`config.mk`:
```
export PLATFORM = asap7
export DESIGN_NAME = fetch_unit
export DESIGN_NICKNAME = d
export VERILOG_FILES = /design/src/rtl/fetch_unit.sv
export SDC_FILE = /design/constraint.sdc
export NUM_CORES = 1
export LEC_CHECK = 0
export BUFFER_PORTS_ARGS = -buffer_cell BUFx4_ASAP7_75t_R
export CORE_MARGIN = 0.75
export CORE_UTILIZATION = 56
export CORNER = TC
export CTS_CLUSTER_SIZE = 16
export DETAILED_ROUTE_END_ITERATION = 12
export PLACE_DENSITY = 0.79
export SLEW_MARGIN = 40
export SYNTH_ARGS = -nofsm -noshare
export SYNTH_HDL_FRONTEND = slang
export SYNTH_SLANG_ARGS = --single-unit
export TNS_END_PERCENT = 10
```
`constraint.sdc`:
```
# times in ps, capacitances in fF
create_clock -name clk -period 545 [get_ports clk]
set_clock_uncertainty 5 [all_clocks]
set_input_delay 0 -clock clk [delete_from_list [all_inputs] [get_ports clk]]
set_output_delay 0 -clock clk [all_outputs]
set_load 10 [all_outputs]
```
`src/rtl/fetch_unit.sv`:
```
// Instruction-fetch stage: PC register with next-PC prediction from a
// direct-mapped BTB of 2-bit saturating counters, trained from execute.
module fetch_unit #(
  parameter logic [31:0] RESET_PC = 32'h0000_0000,
  parameter int unsigned BTB_IDX  = 4
) (
  input  logic        clk,
  input  logic        reset,
  input  logic        stall_f,
  output logic [31:0] imem_addr,
  input  logic [31:0] imem_rdata,
  output logic [31:0] InstrF,
  output logic [31:0] PCF,
  output logic [31:0] PCPlus4F,
  output logic        pred_takenF,
  output logic [31:0] pred_targetF,
  input  logic        redirect_e,
  input  logic [31:0] redirect_pc_e,
  input  logic        update_e,
  input  logic [31:0] update_pc_e,
  input  logic        update_taken_e,
  input  logic [31:0] update_target_e
);
  localparam int unsigned ENTRIES = 2 ** BTB_IDX;
  localparam int unsigned TAG_W   = 32 - BTB_IDX - 2;

  logic [31:0]        pc_q, pc_d;
  logic               valid_q  [ENTRIES];
  logic [TAG_W-1:0]   tag_q    [ENTRIES];
  logic [31:0]        target_q [ENTRIES];
  logic [1:0]         ctr_q    [ENTRIES];
  logic [1:0]         ctr_d;

  logic [BTB_IDX-1:0] f_idx, u_idx;
  logic [TAG_W-1:0]   f_tag, u_tag;
  logic               f_hit, u_hit;
  logic               unused_upd_lsbs;

  assign f_idx = pc_q[BTB_IDX+1:2];
  assign f_tag = pc_q[31:BTB_IDX+2];
  assign f_hit = valid_q[f_idx] && (tag_q[f_idx] == f_tag);

  assign u_idx = update_pc_e[BTB_IDX+1:2];
  assign u_tag = update_pc_e[31:BTB_IDX+2];
  assign u_hit = valid_q[u_idx] && (tag_q[u_idx] == u_tag);
  assign unused_upd_lsbs = ^update_pc_e[1:0];

  assign PCF          = pc_q;
  assign imem_addr    = pc_q;
  assign InstrF       = imem_rdata;
  assign PCPlus4F     = pc_q + 32'd4;
  assign pred_takenF  = f_hit & ctr_q[f_idx][1];
  assign pred_targetF = f_hit ? target_q[f_idx] : PCPlus4F;

  always_comb begin
    pc_d = PCPlus4F;
    if (redirect_e)       pc_d = redirect_pc_e;
    else if (stall_f)     pc_d = pc_q;
    else if (pred_takenF) pc_d = pred_targetF;
  end

  // A miss that reaches the write below is always a taken allocation.
  always_comb begin
    ctr_d = 2'b10;
    if (u_hit) begin
      ctr_d = ctr_q[u_idx];
      if (update_taken_e && ctr_q[u_idx] != 2'b11)       ctr_d = ctr_q[u_idx] + 2'd1;
      else if (!update_taken_e && ctr_q[u_idx] != 2'b00) ctr_d = ctr_q[u_idx] - 2'd1;
    end
  end

  always_ff @(posedge clk or posedge reset) begin
    if (reset) begin
      pc_q <= RESET_PC;
      for (int unsigned i = 0; i < ENTRIES; i++) begin
        valid_q[i] <= 1'b0;
        ctr_q[i]   <= 2'b01;
      end
    end else begin
      pc_q <= pc_d;
      if (update_e && (u_hit || update_taken_e)) begin
        valid_q[u_idx] <= 1'b1;
        ctr_q[u_idx]   <= ctr_d;
      end
    end
  end

  // Tag/target need no reset: they are only observed behind a set valid bit.
  always_ff @(posedge clk) begin
    if (update_e && update_taken_e) begin
      tag_q[u_idx]    <= u_tag;
      target_q[u_idx] <= update_target_e;
    end
  end
endmodule
```
# Word-level counts from Yosys, hierarchy flattened
# Memory sizes are Yosys's and may differ from the RTL's.
# Index checks and enable logic that the tools add are counted.
# totals
regBits,80
ramBits,928
inputBits,134
wordCells,85
mem_count,2
# classes
n_addsub,3
magnitude_cmp,3
n_eq_ne,4
n_mux,26
n_bitwise,4
n_reduce_logical,10
# mem_list
memory,depth,width,rd,rd_ports_with_merged_regs,write_ports,line_no,rtl
target_q,16,32,1,0,1,30,logic [31:0] target_q [ENTRIES];
tag_q,16,26,2,0,1,29,logic [TAG_W-1:0] tag_q [ENTRIES];
# ops
op,n
32-bit 2-to-1 mux,4
26-bit equality test,2
32-bit by 3-bit adder with 32-bit output (second input constant),1
32-bit bitwise mux,1
2-bit binary-select mux with 4-bit select,2
2-bit 2-to-1 mux,8
16-bit OR,1
5-bit greater-or-equal comparator (second input constant),2
4-bit inverter with 5-bit output,2
1-bit binary-select mux with 4-bit select,2
2-bit demux with 4-bit select,1
1-bit logical AND,7
1-bit 2-to-1 mux,7
5-bit by 1-bit less-than comparator with 1-bit output (second input constant),1
1-bit demux with 4-bit select,1
2-bit by 1-bit adder with 2-bit output (second input constant),1
2-bit by 1-bit != test with 1-bit output (second input constant),1
2-bit != test (second input constant),1
2-bit nonzero test,1
2-bit by 1-bit subtractor with 2-bit output (second input constant),1
1-bit AND,1
1-bit zero test,1
1-bit logical OR,1

# Longest topological paths before layout
# Gate-level depths: netlist of the first run.
# depth
word_depth,10
ltp_mapped,17

# Worst setup path after synthesis of the first run
# OpenSTA, ideal clock, no wires.
# synth_timing
path_kind,register -> register
start,reg pc_q[2] (netlist: PCF[2])
end,reg pc_q[31] (netlist: PCF[31])
setup_time_ps,8.5
arrival_time_ps,638.6
setup_slack_ps,-107.1
path_stages_with_launch,14
synth_period_minus_slack_ps,652.1
path_cell_list,DFFASRHQNx1 BUFx2 OR5x1 OR4x1 OR4x1 OR5x1 BUFx2 OR4x1 OR4x1 OR2x2 NOR2x1 XNOR2x2 OA211x2 AO221x1
# synth_between
word_cells_on_any_way,17
# synth_lines
element,line_no,rtl
"start, declared",27,"logic [31:0] pc_q, pc_d;"
"start signal, assigned",80,pc_q <= pc_d;
32-bit by 3-bit adder with 32-bit output (*),51,assign PCPlus4F = pc_q + 32'd4;
named net PCPlus4F[31],14,"output logic [31:0] PCPlus4F,"
32-bit 2-to-1 mux,53,assign pred_targetF = f_hit ? target_q[f_idx] : PCPlus4F;
32-bit 2-to-1 mux (*),59,else if (pred_takenF) pc_d = pred_targetF;
32-bit 2-to-1 mux (*),58,else if (stall_f) pc_d = pc_q;
32-bit 2-to-1 mux (*),57,if (redirect_e) pc_d = redirect_pc_e;
# The timed path passes the listed nets; every way through them passes the cells marked *. The select of a mux whose other input is x is not followed.
# A chain may end at the register's enable or synchronous reset.

# Worst setup path after layout of the first run
# layout_timing
start,reg pc_q[2] (netlist: PCF[2])
end,out pred_targetF[22]
# layout_between
elab_chain_len,6
word_cells_on_any_way,10
# layout_lines
element,line_no,rtl
branches (longest 5 deep; another with 32-bit by 3-bit adder with 32-bit output),-,
32-bit 2-to-1 mux (*),53,
"end, declared",16,"output logic [31:0] pred_targetF,"
# Every way passes the cells marked *. The select of a mux whose other input is x is not followed.

==> qor.yml, run 1 <==
timing:
  slew_violations: 20
  fin_crit_ps: 682
  setup_viol: 74
  rsz0062_at_grt: "true"
  final.period_utilization: 1.25
  tightest_slew_ps: 345
  worst_slack_ps: -137
  slew_headroom: -0.0777
  clock.fmax_mhz: 1470
  final-hold-violation-count: 0
power_and_ir_drop:
  ir_worst_vdd_mv: 5.54
  p_seq_frac: 0.438
  swShare: 0.325
  p_int_mw: 5.41
  powerDensity_nw_per_um2: 8960
  clockPowerShare: 0.216
  finalPower_mw: 8.01
  combPwrFrac: 0.345
  p_switching_mw: 2.61
  p_leak_nw: 731
placed_design:
  placed_area_sq_um: 818
  gp_congestion: 0.629
  io_buffers: 228
  hpwl_um: 14000
layout:
  layout-drive-gt1-share: 0.305
  area_growth_pct: 11.9
  fillers: 6859
  final_area_sq_um: 895
  multiInputGateArea_sq_um: 432
  final_nets: 7294
  seq_area_sq_um: 301
  antennaDiodeCount: 0
status:
  outcome: "complete, but fails checks"
  violations: "slew limit, setup timing"
clock_tree:
  clockBufferDepth: 3
  cts_made_buffers: 72
  h-tree-depth: 3
  cts-root-buf: "BUFx8"
  clock_latency_ps: 116
  tritoncts: "done"
  cts.sink_count: 1008
  cts.clk_slew.worst_paths_ps: 14
yosys:
  synthAdderAreaFrac: 0.000328
  ys_warn_count: 1
  syn-instance-count: 6630
  seq_area_frac_synth: 0.376
  synthXorXnorAreaFrac: 0.00704
  synth-async-reset-ratio: 0.0794
  syn_area_sq_um: 800
  ys_types: 41
  synth_seq_cells: 1008
  synth_comb_area_leader: "compound AO/OA/AOI/OAI gates"
  synth_simple_gate_area_frac: 0.244
  ys.flop_type: "DFFHQNx1"
  synth-compound-area-share: 0.288
  syn_area_per_cell_sq_um: 0.121
critical_path:
  r2r_start: "PCF[2]"
  crit_chain: "BUFx6f -> BUFx12f -> BUFx12f -> BUFx12f -> AND2x2 -> AO21x1 -> AO22x1 -> OA21x2 -> OA21x2 -> AO21x1 -> OR5x1 -> BUFx3 -> NOR3x2 -> BUFx6f -> AND2x2 -> AO21x1 -> BUFx6f"
  cp-start-kind: "flop"
  r2r_setup_slack_ps: -64
  critPathMaxStageDelay_ps: 66
  cp_max_fo: 19
  cp_data_arrival_time_ps: 677
  cp_num_buf_inv: 7
  crit_slowest_cell: "DFFASRHQNx1"
  cpLargestDelayFamily: "buffers and inverters"
  worst-setup-path-type: "flop to output pin"
  cp-end-kind: "output pin"
  required_ps: 540
  r2r-end: "PCF[30]"
  r2r_cells: 19
global_routing:
  grt_use_total: 0.168
  grt_pass1_wl_um: 32200
  grt_overflow: 0
  grt_max_degree: 128
  grt_pass1_vias: 55100
min_path:
  holdPathStages: 6
  hp-class: "input pin to flop"
  hp-start: "update_target_e[28]"
  hold_end: "target_q[6][28]"
routing:
  drt_iter0_drc: 1734
  post_drt_wl_per_cell_um: 2.97
  antenna_left: 0
  routed_wl_um: 22400
  drcViolationCount: 0
  vias: 63400
  drt_first_pass_iters: 6
  viasPerCell: 8.42
floorplanning:
  num_io_pins: 295
  die_area_sq_um: 1540
  die_y_um: 39.3
  die_x_um: 39.3
  start_util: 0.565
  rows: 139
  core_area_sq_um: 1420
run:
  cap_violations: 0
==> power by group through the flow <==
| stage | registers (mW) | clock network (mW) | logic (mW) |
|---|---|---|---|
| 3_5_place_dp | 3.56 | 0 | 2.56 |
| 5_1_grt | 3.54 | 1.79 | 2.87 |
| 2_1_floorplan | 3.51 | 0 | 2.22 |
| 6_report | 3.51 | 1.73 | 2.77 |
| 4_1_cts | 3.51 | 1.72 | 2.70 |
| 3_3_place_gp | 3.56 | 0 | 2.53 |
==> metrics by stage <==
step	util	setup TNS, ps	hold WS (ps)	worst slack, ps	instances
floorplan	-	-2903	2.34	-99.4	6709
global route	0.632	-6562	3.59	-141	7524
global placement	0.576	-857	-4.79	-18.7	6863
finish	0.632	-6366	9.80	-137	7524
CTS	0.627	-4896	0.153	-122	7507
detailed placement	0.577	-1000	-4.79	-22.4	6865
==> what timing repair did <==
item | in CTS | in global routing
setup buffers | 14 | 1
pin swaps | 16 | 11
endpoints found under the hold margin | 1120 | 0
hold buffers | 531 | 0
cloned | 7 | 7
setup endpoints to repair | 77 | 76
==> final cells by class <==
cell class,instances,share of cell area
multi-input combinational,4539,0.483
clock buffer,83,0.0252
timing repair buffer,1048,0.115
sequential,1008,0.336
tie,80,0.00391
clock inverter,7,0.00381
inverter,411,0.0204
tap,348,0.0113
==> cells by family after synthesis <==
| group | count (synthesis) |
|---|---|
| XOR/XNOR | 35 |
| AND/OR/NAND/NOR | 2201 |
| flip-flops | 1008 |
| AO/OA/AOI/OAI | 2301 |
| other | 1 |
| adder cells (fa/ha/maj) | 2 |
| buffers and inverters | 1082 |
==> Yosys cell counts (12+ instances only) <==
cell type,number,share of area
AO21x1,1342,0.15
DFFHQNx1,928,0.34
AND4x1,26,0.0033
AO32x1,53,0.0077
AND3x1,52,0.0057
AOI211x1,13,0.0028
BUFx2,668,0.061
OAI22x1,16,0.0029
XNOR2x2,32,0.0064
OR3x1,144,0.016
DFFASRHQNx1,80,0.038
OAI21x1,116,0.017
AOI22x1,12,0.0022
INVx1,411,0.022
OR4x1,44,0.0056
AND2x2,285,0.031
OA211x2,445,0.065
NOR2x1,1019,0.11
OR2x2,50,0.0055
AO22x1,20,0.0033
OA21x2,184,0.023
AOI21x1,59,0.0086
OR5x1,16,0.0023
NAND2x1,545,0.060
==> sequential cells by signal, indices dropped and copies added, names as in the netlist <==
register  count
PCF          32
tag_q       416
ctr_q        32
valid_q      16
target_q    512
==> metal layers <==
layer,share of wire,vias up,global-route usage,routed length [um]
M3,0.47,5701,0.340,10600
M5,0.048,20,0.0486,1080
M2,0.31,33700,0.376,6970
M4,0.16,775,0.0562,3680
M7,0.00031,-,0,7
M1,-,23200,-,-
M6,0.00098,4,0,22
==> layout by cell type (no fill, tap or decap), types with 12 or more instances in the layout <==
cell type and instances:
BUFx16f 68, DFFHQNx1 928, AND3x1 52, BUFx4 196
OA21x2 184, AO22x1 20, TIEHIx1 80, DFFASRHQNx1 80
AND4x1 25, OR3x1 144, OAI22x1 16, NAND2x1 543
OA211x2 445, OR4x1 44, AO32x1 53, XNOR2x2 32
BUFx10 15, AND2x2 280, AOI22x1 12, BUFx12f 17
AO21x1 1336, OAI21x1 116, BUFx3 146, BUFx2 541
BUFx6f 118, INVx1 403, OR5x1 16, AOI21x1 59
AOI211x1 13, NOR2x1 1018, OR2x2 50
==> how the worst max path moves through the flow <==
stage | startpoint | end | slack, ps | depth (start not counted)
after floorplan | PCF[2] | PCF[31] | -99 | 13
after global placement | PCF[3] | PCF[30] | -19 | 14
after detailed placement | PCF[3] | PCF[29] | -22 | 15
after CTS | PCF[2] | pred_targetF[27] | -122 | 16
after global routing | PCF[2] | pred_targetF[22] | -141 | 17
final | PCF[2] | pred_targetF[22] | -137 | 17
==> worst register-to-register path: cells and delay by family (launching register included) <==
family / cells / stage delay, ps
flip-flops: 1 / 66
buffers and inverters: 8 / 214
AO/OA/AOI/OAI: 7 / 188
AND/OR/NAND/NOR: 4 / 114
Note: power is estimated with default switching activity, not from simulation.
==> run 2, diff against run 1 <==
--- a/config.mk
+++ b/config.mk
@@ -16,4 +16,4 @@
 export SYNTH_ARGS = -nofsm -noshare
 export SYNTH_HDL_FRONTEND = slang
 export SYNTH_SLANG_ARGS = --single-unit
-export TNS_END_PERCENT = 10
+export TNS_END_PERCENT = 30
==> run 2 against run 1 <==
Compared with the run above: the run ends with setup timing unresolved; first-iteration DRC count down 2.4%; register-to-register slack worse by 25 ps; worst setup slack better by 0.52 ps; final cell count up 0.39%; die area unchanged; core utilization up 0.30 points; cell area up 0.47%; maximum frequency about the same; wire length up 1.8%; critical endpoint is now pred_targetF[6]; global-route usage up 0.12 points; combinational power about the same; via count up 1.4%.
==> qor.yml, run 2 (same netlist as run 1, synthesis figures left out) <==
status:
  outcome: "complete, but fails checks"
  violations: "setup timing"
global_routing:
  grt_use_total: 0.169
  grt_overflow: 0
  grt_pass1_wl_um: 32400
  grt_max_degree: 93
  grt_pass1_vias: 55500
critical_path:
  cp-end-kind: "output pin"
  critPathLaunch: "PCF[2]"
  r2r_setup_slack_ps: -89
  crit_slowest_cell: "DFFASRHQNx1"
  r2r-end: "PCF[19]"
  critPathMaxStageDelay_ps: 69
  worst-setup-path-type: "flop to output pin"
  crit_chain: "BUFx6f -> BUFx12f -> BUFx6f -> BUFx24 -> BUFx16f -> AND2x2 -> AO21x1 -> OR2x2 -> OA211x2 -> AOI21x1 -> AO21x1 -> AND2x2 -> AO21x1 -> BUFx6f"
  cp_data_arrival_time_ps: 676
  cp_max_fo: 86
  endpoint: "pred_targetF[6]"
  r2r_start: "PCF[2]"
  r2r_cells: 22
  required_ps: 540
  cp-start-kind: "flop"
timing:
  slew_headroom: 0.350
  setup_viol: 78
  slew_violations: 0
  clock.fmax_mhz: 1470
  fin_crit_ps: 681
  rsz0062_at_grt: "true"
  final.period_utilization: 1.25
  tightest_slew_ps: 208
  worst_slack_ps: -136
  final-hold-violation-count: 0
floorplanning:
  rows: 139
  die_area_sq_um: 1540
  die_x_um: 39.3
  num_io_pins: 295
  die_y_um: 39.3
  start_util: 0.565
  core_area_sq_um: 1420
min_path:
  hp-class: "input pin to async pin"
power_and_ir_drop:
  finalPower_mw: 8.03
  p_leak_nw: 742
  ir_worst_vdd_mv: 5.86
  powerDensity_nw_per_um2: 8930
layout:
  largest_register_ffs: 512
  antennaDiodeCount: 0
  final_nets: 7323
  mostFrequentLayoutCell: "AO21x1"
  layout_common_cells: "AO21x1, NOR2x1, DFFHQNx1, NAND2x1, BUFx2"
  area_growth_pct: 12.4
  top_register: "target_q"
  reg_top3: "target_q x512, tag_q x416"
  layout-drive-gt1-share: 0.308
run:
  cap_violations: 0
placed_design:
  io_buffers: 228
  hpwl_um: 14300
  gp_congestion: 0.644
  post-place-ws_ps: -27.8
routing:
  vias: 64300
  dr_wl_m4_um: 3720
  routed_wl_um: 22800
  post_drt_wl_per_cell_um: 3.02
  viasPerCell: 8.51
  drt_iter0_drc: 1692
  wl_m3_um: 11000
  drt_first_pass_iters: 4
  wl_m2_um: 6900
  drcViolationCount: 0
  antenna_left: 0
clock_tree:
  cts-root-buf: "BUFx8"
  cts.sink_count: 1008
  h-tree-depth: 3
  cts.clk_slew.worst_paths_ps: 16
  clock_latency_ps: 112
  tritoncts: "done"
  clockBufferDepth: 3
  cts_made_buffers: 72
[run 2: cell count changes in the layout (fill, tap and decap cells not counted), sizes merged]
cell     change
BUF         +30
CKINVDC      -1
[run 2: metal layers]
metal  global-route usage  part of all wire
M2                  0.380              0.30
M3                  0.346              0.48
M4                 0.0525              0.16
M5                 0.0477             0.048
M6                      0           0.00092
M7                      0          0.000088
[run 2: area by class of cell]
class,instances,area (sq um)
Clock inverter,6,2.68
Multi-Input combinational cell,4539,433
Inverter,411,18.5
Fill cell,6851,518
Timing Repair Buffer,1077,108
Tie cell,80,3.50
Sequential cell,1008,301
Clock buffer,84,22.7
Tap cell,348,10.1
[run 2: metrics by stage]
stage / utilization / instances / TNS (ps) / instance area (sq um) / hold WS, ps
after floorplan: - / 6709 / -2788 / 804 / 2.34
after global placement: 0.579 / 6890 / -1071 / 820 / -4.79
after detailed placement: 0.580 / 6896 / -1139 / 822 / -4.79
after CTS: 0.630 / 7527 / -4899 / 892 / 0.296
after global routing: 0.635 / 7553 / -7976 / 899 / 1.98
final: 0.635 / 7553 / -7174 / 899 / 2.16
[run 2: worst min-delay path by stage]
stage	end	from	slack, ps
6_report	ctr_q[9]	reset	2
5_1_grt	target_q[5][0]	update_target_e[0]	2
4_1_cts	target_q[7][0]	update_target_e[0]	0.3
3_5_place_dp	InstrF[13]	imem_rdata[13]	-5
3_3_place_gp	InstrF[13]	imem_rdata[13]	-5
2_1_floorplan	PCF[3]	redirect_pc_e[3]	2
[run 2: worst max-delay path, delay by kind of cell (launching register included)]
kind | cells | cell delay [ps]
DFF | 1 | 69
AOI/OAI and AO/OA | 5 | 130
buffers and inverters | 6 | 206
and+or+nand+nor | 3 | 95
[run 2: where the power goes]
group	internal, mW	switching, mW
sequential	3.03	0.486
clock	0.890	0.835
combinational	1.49	1.29
[run 2: repair_timing]
action / 4_1_cts / 5_1_grt
pin swaps: 14 / 33
resized for setup: 123 / 75
hold endpoints to repair: 1082 / 0
endpoints found under the setup margin: 75 / 77
setup buffers: 20 / 18
hold buffers: 511 / 0
gates cloned: 10 / 3
